$ cat src/rtl/ysyx_25070198_bus_pkg.sv
// Shared SimpleBus arbiter types: FSM states, transaction owner encoding and
// the byte-strobe pattern used for instruction fetches.
package ysyx_25070198_bus_pkg;

  typedef enum logic [1:0] {
    IDLE,
    ISSUE,
    WAIT,
    RESP
  } state_e;

  typedef enum logic {
    OWN_IFU = 1'b0,
    OWN_LSU = 1'b1
  } owner_e;

  localparam logic [3:0] WMASK_FULL = 4'hF;

endpackage

$ cat src/rtl/ysyx_25070198_arb_grant.sv
// Master select for the memory arbiter: fixed LSU priority by default, or
// round-robin on simultaneous requests when YSYX_25070198_ARB_RR_EN is defined.
module ysyx_25070198_arb_grant
  import ysyx_25070198_bus_pkg::*;
(
  input  logic       clk,
  input  logic       rst,
  input  logic       ifu_valid,
  input  logic       lsu_valid,
  input  logic       take,
  output logic [1:0] grant,
  output owner_e     owner
);

  logic lsu_win;

`ifdef YSYX_25070198_ARB_RR_EN
  // Set when the LSU should win the next tie; starts out favouring the LSU.
  logic prio_lsu;

  assign lsu_win = lsu_valid && (prio_lsu || !ifu_valid);

  always_ff @(posedge clk or posedge rst) begin
    if (rst) begin
      prio_lsu <= 1'b1;
    end else if (take) begin
      prio_lsu <= !lsu_win;
    end
  end
`else
  assign lsu_win = lsu_valid;
`endif

  // Bit positions follow the owner encoding: [1] = LSU, [0] = IFU.
  assign grant = {lsu_win, ifu_valid && !lsu_win};

  always_ff @(posedge clk or posedge rst) begin
    if (rst) begin
      owner <= OWN_LSU;
    end else if (take) begin
      owner <= lsu_win ? OWN_LSU : OWN_IFU;
    end
  end

endmodule

$ cat src/rtl/ysyx_25070198_mem_arb.sv
// Two-master (IFU/LSU) to one-slave SimpleBus arbiter with a per-transaction
// timeout; define YSYX_25070198_ARB_RR_EN for round-robin arbitration.
module ysyx_25070198_mem_arb
  import ysyx_25070198_bus_pkg::*;
#(
  parameter int AW          = 32,
  parameter int DW          = 32,
  parameter int TIMEOUT_CYC = 255
) (
  input  logic          clk,
  input  logic          rst,
  input  logic          ifu_reqValid,
  output logic          ifu_reqReady,
  input  logic [AW-1:0] ifu_raddr,
  output logic          ifu_respValid,
  output logic [DW-1:0] ifu_rdata,
  input  logic          lsu_reqValid,
  output logic          lsu_reqReady,
  input  logic [AW-1:0] lsu_addr,
  input  logic          lsu_wen,
  input  logic [DW-1:0] lsu_wdata,
  input  logic [3:0]    lsu_wmask,
  output logic          lsu_respValid,
  output logic [DW-1:0] lsu_rdata,
  output logic          mem_reqValid,
  input  logic          mem_reqReady,
  output logic [AW-1:0] mem_addr,
  output logic          mem_wen,
  output logic [DW-1:0] mem_wdata,
  output logic [3:0]    mem_wmask,
  input  logic          mem_respValid,
  input  logic [DW-1:0] mem_rdata,
  output logic          bus_err
);

  localparam int            CW       = $clog2(TIMEOUT_CYC + 1);
  localparam logic [CW-1:0] CNT_LAST = CW'(TIMEOUT_CYC - 1);

  state_e        state, state_n;
  owner_e        owner;
  logic [1:0]    grant;
  logic          take, busy, timeout, got_resp, to_resp;
  logic [CW-1:0] cnt;
  logic [AW-1:0] addr_q;
  logic          wen_q;
  logic [DW-1:0] wdata_q, resp_data, ifu_rdata_q, lsu_rdata_q;
  logic [3:0]    wmask_q;
  logic          err_q;

  assign take = (state == IDLE) && (ifu_reqValid || lsu_reqValid);

  ysyx_25070198_arb_grant u_grant (
    .clk       (clk),
    .rst       (rst),
    .ifu_valid (ifu_reqValid),
    .lsu_valid (lsu_reqValid),
    .take      (take),
    .grant     (grant),
    .owner     (owner)
  );

  assign busy      = (state == ISSUE) || (state == WAIT);
  assign timeout   = busy && (cnt == CNT_LAST);
  assign got_resp  = (state == WAIT) && mem_respValid;
  assign to_resp   = got_resp || timeout;
  assign resp_data = (got_resp && !wen_q) ? mem_rdata : '0;

  // NOTE: state flops use non-blocking assignments so every flop samples
  // pre-edge values regardless of process ordering.
  always_ff @(posedge clk or posedge rst) begin
    if (rst) begin
      state <= IDLE;
    end else begin
      state <= state_n;
    end
  end

  // NOTE: state_n gets its default before the case so no path leaves it
  // unassigned, which would otherwise infer a latch.
  always_comb begin
    state_n = state;
    case (state)
      IDLE:  if (take) state_n = ISSUE;
      ISSUE: begin
        if (timeout) state_n = RESP;
        else if (mem_reqReady) state_n = WAIT;
      end
      WAIT:  if (to_resp) state_n = RESP;
      RESP:  state_n = IDLE;
      default: state_n = IDLE;
    endcase
  end

  always_ff @(posedge clk or posedge rst) begin
    if (rst) begin
      addr_q  <= '0;
      wen_q   <= 1'b0;
      wdata_q <= '0;
      wmask_q <= '0;
    end else if (take) begin
      if (grant[1]) begin
        addr_q  <= lsu_addr;
        wen_q   <= lsu_wen;
        wdata_q <= lsu_wdata;
        wmask_q <= lsu_wmask;
      end else begin
        addr_q  <= ifu_raddr;
        wen_q   <= 1'b0;
        wdata_q <= '0;
        wmask_q <= WMASK_FULL;
      end
    end
  end

  // Counter restarts on the handshake so it reads 0 in the first ISSUE cycle.
  always_ff @(posedge clk or posedge rst) begin
    if (rst) begin
      cnt <= '0;
    end else if (take) begin
      cnt <= '0;
    end else if (busy) begin
      cnt <= cnt + CW'(1);
    end
  end

  always_ff @(posedge clk or posedge rst) begin
    if (rst) begin
      ifu_rdata_q <= '0;
      lsu_rdata_q <= '0;
      err_q       <= 1'b0;
    end else begin
      if (to_resp && owner == OWN_LSU) lsu_rdata_q <= resp_data;
      if (to_resp && owner == OWN_IFU) ifu_rdata_q <= resp_data;
      if (timeout && !got_resp) err_q <= 1'b1;
    end
  end

  // Ready is masked by rst so nothing is accepted while reset is held.
  assign ifu_reqReady  = (state == IDLE) && grant[0] && !rst;
  assign lsu_reqReady  = (state == IDLE) && grant[1] && !rst;
  assign ifu_respValid = (state == RESP) && (owner == OWN_IFU);
  assign lsu_respValid = (state == RESP) && (owner == OWN_LSU);
  assign ifu_rdata     = ifu_rdata_q;
  assign lsu_rdata     = lsu_rdata_q;
  assign mem_reqValid  = (state == ISSUE);
  assign mem_addr      = addr_q;
  assign mem_wen       = wen_q;
  assign mem_wdata     = wdata_q;
  assign mem_wmask     = wmask_q;
  assign bus_err       = err_q;

endmodule

$ cat config.mk
export PLATFORM = ihp-sg13g2
export DESIGN_NAME = ysyx_25070198_mem_arb
export DESIGN_NICKNAME = d
export VERILOG_FILES = /design/src/rtl/ysyx_25070198_bus_pkg.sv /design/src/rtl/ysyx_25070198_arb_grant.sv /design/src/rtl/ysyx_25070198_mem_arb.sv
export SDC_FILE = /design/constraint.sdc
export NUM_CORES = 1
export LEC_CHECK = 0
export BUFFER_PORTS_ARGS = -buffer_cell sg13g2_buf_2
export CAP_MARGIN = 20
export CELL_PAD_IN_SITES_DETAIL_PLACEMENT = 0
export CELL_PAD_IN_SITES_GLOBAL_PLACEMENT = 1
export CORE_UTILIZATION = 35
export DETAILED_ROUTE_END_ITERATION = 10
export GPL_TIMING_DRIVEN = 0
export PLACE_DENSITY_LB_ADDON = 0.1
export SETUP_SLACK_MARGIN = 0.5
export SLEW_MARGIN = 20
export SYNTH_ARGS = -nofsm -noshare
export SYNTH_HDL_FRONTEND = slang
export SYNTH_SLANG_ARGS = --single-unit
$ cat constraint.sdc
create_clock -name clk -period 2.7 [get_ports clk]
set_input_delay 0.135 -clock clk [delete_from_list [all_inputs] [get_ports clk]]
set_output_delay 0.135 -clock clk [all_outputs]
set_load 0.005 [all_outputs]
==> results.sh, run 1 <==
export IMPL_status="complete, but fails checks"
export IMPL_violations="fanout limit"
export IMPL_cts_buffer_depth=3
export IMPL_synthesis_area_mm2=0.01192
export IMPL_worstSetupStartpointType="flop"
export IMPL_syn_nets=801
export IMPL_fmax_mhz=540.8
export IMPL_p_leak_nw=1110
export IMPL_clock_skew_ps=6.199
export IMPL_cts_setup_buffers=0
export IMPL_slew_limit_headroom=0.8504
export IMPL_crit_fanout=8
export IMPL_dr_pass1_iters=4
export IMPL_layout_commonest_cell="buf_2"
export IMPL_hold_violations=0
export IMPL_setup_worst_path_end_class="primary output"
export IMPL_critPathMaxStageDelay_ps=200
export IMPL_cts_root_buf="buf_8"
export IMPL_cts_sinks=145
export IMPL_maxCapViolCount=0
export IMPL_synth_compound_area_share=0.1979
export IMPL_syn_inst=662
export IMPL_synth_comb_area_leader="compound AO/OA/AOI/OAI gates"
export IMPL_clk_pin_slew_worst_paths_ps=20
export IMPL_r2r_start="state[0]$_DFFE_PP0P_"
export IMPL_whs_path_depth=3
export IMPL_fin_nets=1298
export IMPL_fill_cells=1835
export IMPL_path_common_cell="buf_2"
export IMPL_ys_ff_latch=145
export IMPL_crit_family="buffers and inverters"
export IMPL_grt_overflow_total=0
export IMPL_reg2reg_depth=10
export IMPL_vdd_drop_max_mv=5.810
export IMPL_fp_row_count=48
export IMPL_finalCriticalPeriod_ps=1849
export IMPL_final_util=0.5449
export IMPL_multiInputGateArea_mm2=0.003493
export IMPL_ant_nets=0
export IMPL_crit_arrival_ps=1710
export IMPL_setup_violations=0
export IMPL_nWellTaps=0
export IMPL_first_iter_violations=313
export IMPL_grt_pass1_wl_um=50410
export IMPL_final_cell_mix="buf_2, dfrbpq_1, inv_1"
export IMPL_drv_fanout=1
export IMPL_hold_end="mem_addr[1]$_DFFE_PP0P_"
export IMPL_drive_gt1_frac=0.3157
export IMPL_drt_wirelength_per_cell_um=28.69
export IMPL_dieArea_mm2=0.04818
export IMPL_crit_path_top_delay_cell="dfrbpq_1"
export IMPL_seq_area_mm2=0.007103
export IMPL_portBuffers=276
export IMPL_antenna_found_initial=0
export IMPL_grt_pass1_vias=6988
export IMPL_die_x_um=219.5
export IMPL_synthMuxAreaShare=0
export IMPL_r2r_end="mem_addr[12]$_DFFE_PP0P_"
export IMPL_cts_tree="built"
export IMPL_vias=6418
export IMPL_finalMaxSlewViolations=0
export IMPL_setup_tns_ps=0
export IMPL_worstMarginPinSlew_ps=375.2
export IMPL_gp_congestion=0.5931
export IMPL_finalHoldWorstSlack_ps=15.44
export IMPL_dp_hpwl_um=25710
export IMPL_drc=0
export IMPL_area_growth_pct=52.54
export IMPL_cts_max_level=5
export IMPL_die_h_um=219.5
export IMPL_cp_num_buf_inv=6
export IMPL_synthSimpleGateAreaFrac=0.08896
export IMPL_via_per_inst=5.476
export IMPL_core_area_mm2=0.03336
export IMPL_critPathRequiredTime_ps=2570
export IMPL_grt_max_degree=17
export IMPL_post_route_period_util=0.6849
export IMPL_ys_types=30
export IMPL_hp_class="input port to flop"
export IMPL_rsz0062_at_grt="false"
export IMPL_cts_made_buffers=49
export IMPL_io_pins=278
export IMPL_ys_seq_area_frac=0.5963
export IMPL_initial_core_util=0.3572
export IMPL_p_per_area_mw_per_mm2=498.8
export IMPL_grtUsageTotal=0.09228
export IMPL_yosys_warnings=1
export IMPL_crit_type="flop to primary output"
export IMPL_antennaDiodeCount=0
export IMPL_cp_cell_sequence="buf_16 > buf_1 > nor2_1 > and2_1 > buf_2 > buf_2 > buf_1 > and2_1 > buf_2"
export IMPL_avgSynthCellArea_um2=18.00
export IMPL_synth_xor_area_frac=0.006093
export IMPL_r2r_setup_slack_ps=970
export IMPL_insertion_delay_ps=370
export IMPL_hold_path_startpoint="lsu_addr[1]"
export IMPL_wl_um=33620
==> routing by layer <==
metal	global-route usage	wire length [µm]
Metal5	0	0
Metal4	0.0002738	820
Metal3	0.1565	16020
Metal2	0.2182	16780
==> metrics by stage <==
stage	area (µm²)	cells	power [mW]	setup WS, ps
after floorplan	11920	662	5.356	1090
after global placement	14420	938	6.354	416.1
after detailed placement	14910	1005	6.465	943.4
after CTS	18140	1170	9.126	801.5
after global routing	18170	1172	9.538	677.1
final	18170	1172	9.065	850.7
==> synthesized netlist by cell type (all sizes together) <==
master	instances	area, µm²
a21o	1	12.70
a21oi	34	308.4
a22oi	99	1074
and2	4	36.29
and3	1	12.70
and4	1	14.52
buf	47	758.4
dfrbpq	145	7103
inv	103	560.6
nand2	45	333.8
nand2b	5	45.36
nand3	3	27.22
nand3b	1	12.70
nand4	3	32.66
nor2	10	72.58
nor2b	39	353.8
nor3	4	50.80
nor4	3	32.66
o21ai	106	961.6
or2	2	19.96
or4	1	14.52
xnor2	3	43.55
xor2	2	29.03
==> where the power goes <==
| part | internal, mW | total [mW] | switching [mW] |
|---|---|---|---|
| logic | 1.23 | 2.46 | 1.23 |
| registers | 3.79 | 4.05 | 0.266 |
| clock network | 1.77 | 2.55 | 0.778 |
==> flip-flops by register name (all words and copies together) (netlist names) <==
signal         count
ifu_rdata         32
u_grant.owner      1
cnt                8
mem_wdata         32
state              2
bus_err            1
mem_wmask          4
lsu_rdata         32
mem_addr          32
mem_wen            1
==> cell families (layout without fill, tap and decap cells) <==
family | count (synthesis) | in the layout
buf+inv | 150 | 660
xor+xnor | 5 | 5
flops | 145 | 145
simple gates | 122 | 122
compound gates | 240 | 240
==> repair_timing <==
action,4_1_cts,5_1_grt
gates resized for setup,0,0
hold buffers,101,2
endpoints found under the hold margin,129,2
==> worst max path at each step <==
stage	depth (start not counted)	to	start	slack [ps]
finish	9	lsu_reqReady	state[0]$_DFFE_PP0P_	850
floorplan	1	bus_err$_DFFE_PP0P_	rst	1090
global placement	2	lsu_rdata[6]$_DFFE_PP0P_	rst	420
global route	9	lsu_reqReady	state[0]$_DFFE_PP0P_	680
CTS	9	lsu_reqReady	state[0]$_DFFE_PP0P_	800
detailed placement	10	mem_addr[12]$_DFFE_PP0P_	state[0]$_DFFE_PP0P_	940
==> final cells by class <==
type | count | area share
repair buffers | 446 | 0.2571
clock buffers | 49 | 0.08276
multi-input cells | 367 | 0.1922
clock inverters | 15 | 0.004492
flip-flops and latches | 145 | 0.3908
plain buffers | 47 | 0.04173
inverters | 103 | 0.03095
==> worst min-delay path, stage by stage <==
cell     delay, ps
buf_2           60
a21oi_1         90
o21ai_1         60
Power figures use the tool's default switching activity.
==> inputs of run 2 (changes only) <==
ABC_AREA = 1   (was not set)
clock period = 1.7 ns   (was 2.7 ns; I/O delays follow)
==> results.sh, run 2 <==
export IMPL_via_per_inst=5.317
export IMPL_clock_skew_ps=6.120
export IMPL_setup_violations=0
export IMPL_cts_buffer_depth=3
export IMPL_drv_fanout=1
export IMPL_gp_congestion=0.5903
export IMPL_synth_xor_area_frac=0.001186
export IMPL_core_area_mm2=0.03458
export IMPL_synth_comb_area_leader="simple AND/OR/NAND/NOR gates"
export IMPL_initial_core_util=0.3539
export IMPL_fin_nets=1443
export IMPL_final_util=0.5854
export IMPL_drc=0
export IMPL_synthesis_area_mm2=0.01224
export IMPL_post_route_worst_setup_slack_ps=481.1
export IMPL_synth_main_ff_cell="dfrbpq_1"
export IMPL_worstSetupStartpointType="flop"
export IMPL_vdd_drop_max_mv=21.05
export IMPL_grt_overflow_total=0
export IMPL_setup_tns_ps=0
export IMPL_antennaDiodeCount=0
export IMPL_nWellTaps=0
export IMPL_die_h_um=222.0
export IMPL_grtUsageTotal=0.09674
export IMPL_grt_pass1_vias=7466
export IMPL_fill_cells=1872
export IMPL_first_iter_violations=305
export IMPL_drive_gt1_frac=0.4191
export IMPL_grt_busiest_layer="Metal2"
export IMPL_cts_tree="built"
export IMPL_synth_top_cell_by_area="dfrbpq_1"
export IMPL_insertion_delay_ps=370
export IMPL_wl_metal2_um=19790
export IMPL_synthTopCellsByArea="dfrbpq_1, nand2_2, o21ai_1"
export IMPL_area_growth_pct=65.40
export IMPL_status="complete, but fails checks"
export IMPL_wl_um=36950
export IMPL_synthSimpleGateAreaFrac=0.2671
export IMPL_ys_ff_latch=145
export IMPL_wl_metal3_um=16510
export IMPL_fin_area_mm2=0.02025
export IMPL_p_leak_nw=1083
export IMPL_whs_path_depth=4
export IMPL_p_per_area_mw_per_mm2=782.1
export IMPL_yosysMostFrequentCell="dfrbpq_1"
export IMPL_hold_violations=0
export IMPL_synth_compound_area_share=0.08850
export IMPL_critPathRequiredTime_ps=1940
export IMPL_violations="fanout limit"
export IMPL_ys_types=22
export IMPL_dpl_cell_area_mm2=0.01529
export IMPL_syn_inst=708
export IMPL_r2r_start="state[0]$_DFFE_PP0P_"
export IMPL_synth_top_cells_by_count="dfrbpq_1, nand2_2, o21ai_1"
export IMPL_ys_seq_area_frac=0.5803
export IMPL_yosys_warnings=1
export IMPL_cts_sinks=145
export IMPL_post_route_period_util=0.7170
export IMPL_io_pins=278
export IMPL_r2r_setup_slack_ps=480
export IMPL_setup_worst_path_end_class="flop"
export IMPL_dr_pass1_iters=4
export IMPL_wl_metal4_um=650
export IMPL_cts_max_level=5
export IMPL_slew_limit_headroom=0.8975
export IMPL_r2r_end="mem_wen$_DFFE_PP0P_"
export IMPL_cts_root_buf="buf_8"
export IMPL_portBuffers=277
export IMPL_dieArea_mm2=0.04929
export IMPL_maxCapViolCount=0
export IMPL_antenna_found_initial=0
export IMPL_yosysTopAreaCellShare=0.5803
export IMPL_drt_wirelength_per_cell_um=28.05
export IMPL_globalRoutemetal2Util=0.2366
export IMPL_avgSynthCellArea_um2=17.29
export IMPL_finalCriticalPeriod_ps=1219
export IMPL_grt_pass1_wl_um=54110
export IMPL_hold_path_startpoint="ifu_raddr[18]"
export IMPL_die_x_um=222.0
export IMPL_crit_fanout=3
export IMPL_layout_commonest_cell="buf_2"
export IMPL_syn_nets=847
export IMPL_final_cell_mix="buf_2, dfrbpq_1, dlygate4sd3_1"
export IMPL_finalMaxSlewViolations=0
export IMPL_fmax_mhz=820.4
export IMPL_grt_max_degree=17
export IMPL_clk_pin_slew_worst_paths_ps=30
export IMPL_worstMarginPinSlew_ps=257.1
export IMPL_fp_row_count=49
export IMPL_crit_type="flop to flop"
export IMPL_synthMuxAreaShare=0
export IMPL_dp_hpwl_um=27610
export IMPL_finalHoldWorstSlack_ps=41.94
export IMPL_metal3_usage=0.1571
export IMPL_ant_nets=0
export IMPL_crit_arrival_ps=1460
export IMPL_hold_end="mem_addr[18]$_DFFE_PP0P_"
export IMPL_rsz0062_at_grt="true"
export IMPL_dpl_worst_slack_ps=74.92
export IMPL_hp_class="input port to flop"
export IMPL_vias=7003
export IMPL_metal4_usage=0.001067
export IMPL_reg2reg_depth=14
export IMPL_cts_made_buffers=49
-- run 2: cell types whose count changed after synthesis, moves of 38 or more --
cell	change
nor2b_1	-38
inv_1	-52
nand2_2	+122
nand2_1	+45
nand4_1	+61
a22oi_1	-99
-- run 2: layout make-up --
| type | count | area (µm²) | share of cell area |
|---|---|---|---|
| buffer | 48 | 586.1 | 0.02895 |
| clock buffer | 49 | 1504 | 0.07430 |
| clock inverter | 15 | 81.65 | 0.004033 |
| inverter | 53 | 315.7 | 0.01559 |
| multi-input combinational | 462 | 4440 | 0.2193 |
| sequential | 145 | 7118 | 0.3516 |
| timing repair buffer | 545 | 6200 | 0.3062 |
-- run 2: how the worst max path moves through the flow --
stage	from	endpoint	slack, ps	cells past startpoint
floorplan	state[0]$_DFFE_PP0P_	lsu_rdata[15]$_DFFE_PP0P_	690	7
global route	state[0]$_DFFE_PP0P_	mem_wen$_DFFE_PP0P_	350	14
global placement	rst	ifu_rdata[4]$_DFFE_PP0P_	310	2
detailed placement	state[0]$_DFFE_PP0P_	mem_addr[24]$_DFFE_PP0P_	70	9
CTS	cnt[5]$_DFFE_PP0P_	bus_err$_DFFE_PP0P_	470	13
finish	state[0]$_DFFE_PP0P_	mem_wen$_DFFE_PP0P_	480	14
-- run 2: stage by stage --
stage | std cells | total power, mW
after floorplan | 708 | 8.834
after global placement | 985 | 10.68
after detailed placement | 1058 | 10.90
after CTS | 1296 | 15.47
after global routing | 1317 | 16.62
final | 1317 | 15.83
-- run 2: power by group --
part / internal (mW) / switching [mW] / total [mW]
Combinational: 2.35 / 2.29 / 4.64
Clock: 2.81 / 1.25 / 4.06
Sequential: 6.60 / 0.524 / 7.13
-- run 2: cells by family after synthesis --
| kind of cell | after synthesis |
|---|---|
| AOI/OAI and AO/OA | 119 |
| xor gates and xnor gates | 1 |
| buffers and inverters | 101 |
| DFF | 145 |
| and+or+nand+nor | 342 |
-- run 2: what timing repair did --
action	4_1_cts	5_1_grt
hold buffers	135	0
setup buffers	39	21
pin swaps	12	21
cloned	0	0
resized for setup	55	77
hold endpoints to repair	136	0
setup endpoints to repair	132	120
-- run 2: routing by layer --
metal   vias up  share of wire
Metal1     3679              -
Metal2     3209           0.54
Metal3      115           0.45
Metal4        0          0.018
Metal5        -              0
-- run 2: worst max-delay path: stages (launching register included) --
cell and delay, ps:
dfrbpq_2 190, nor2_2 100, inv_2 50, nor2_2 70, buf_1 80, buf_1 70
buf_2 70, buf_1 60, buf_1 60, buf_1 60, buf_1 60, buf_1 60
buf_2 80, nand2_2 50, o21ai_1 30
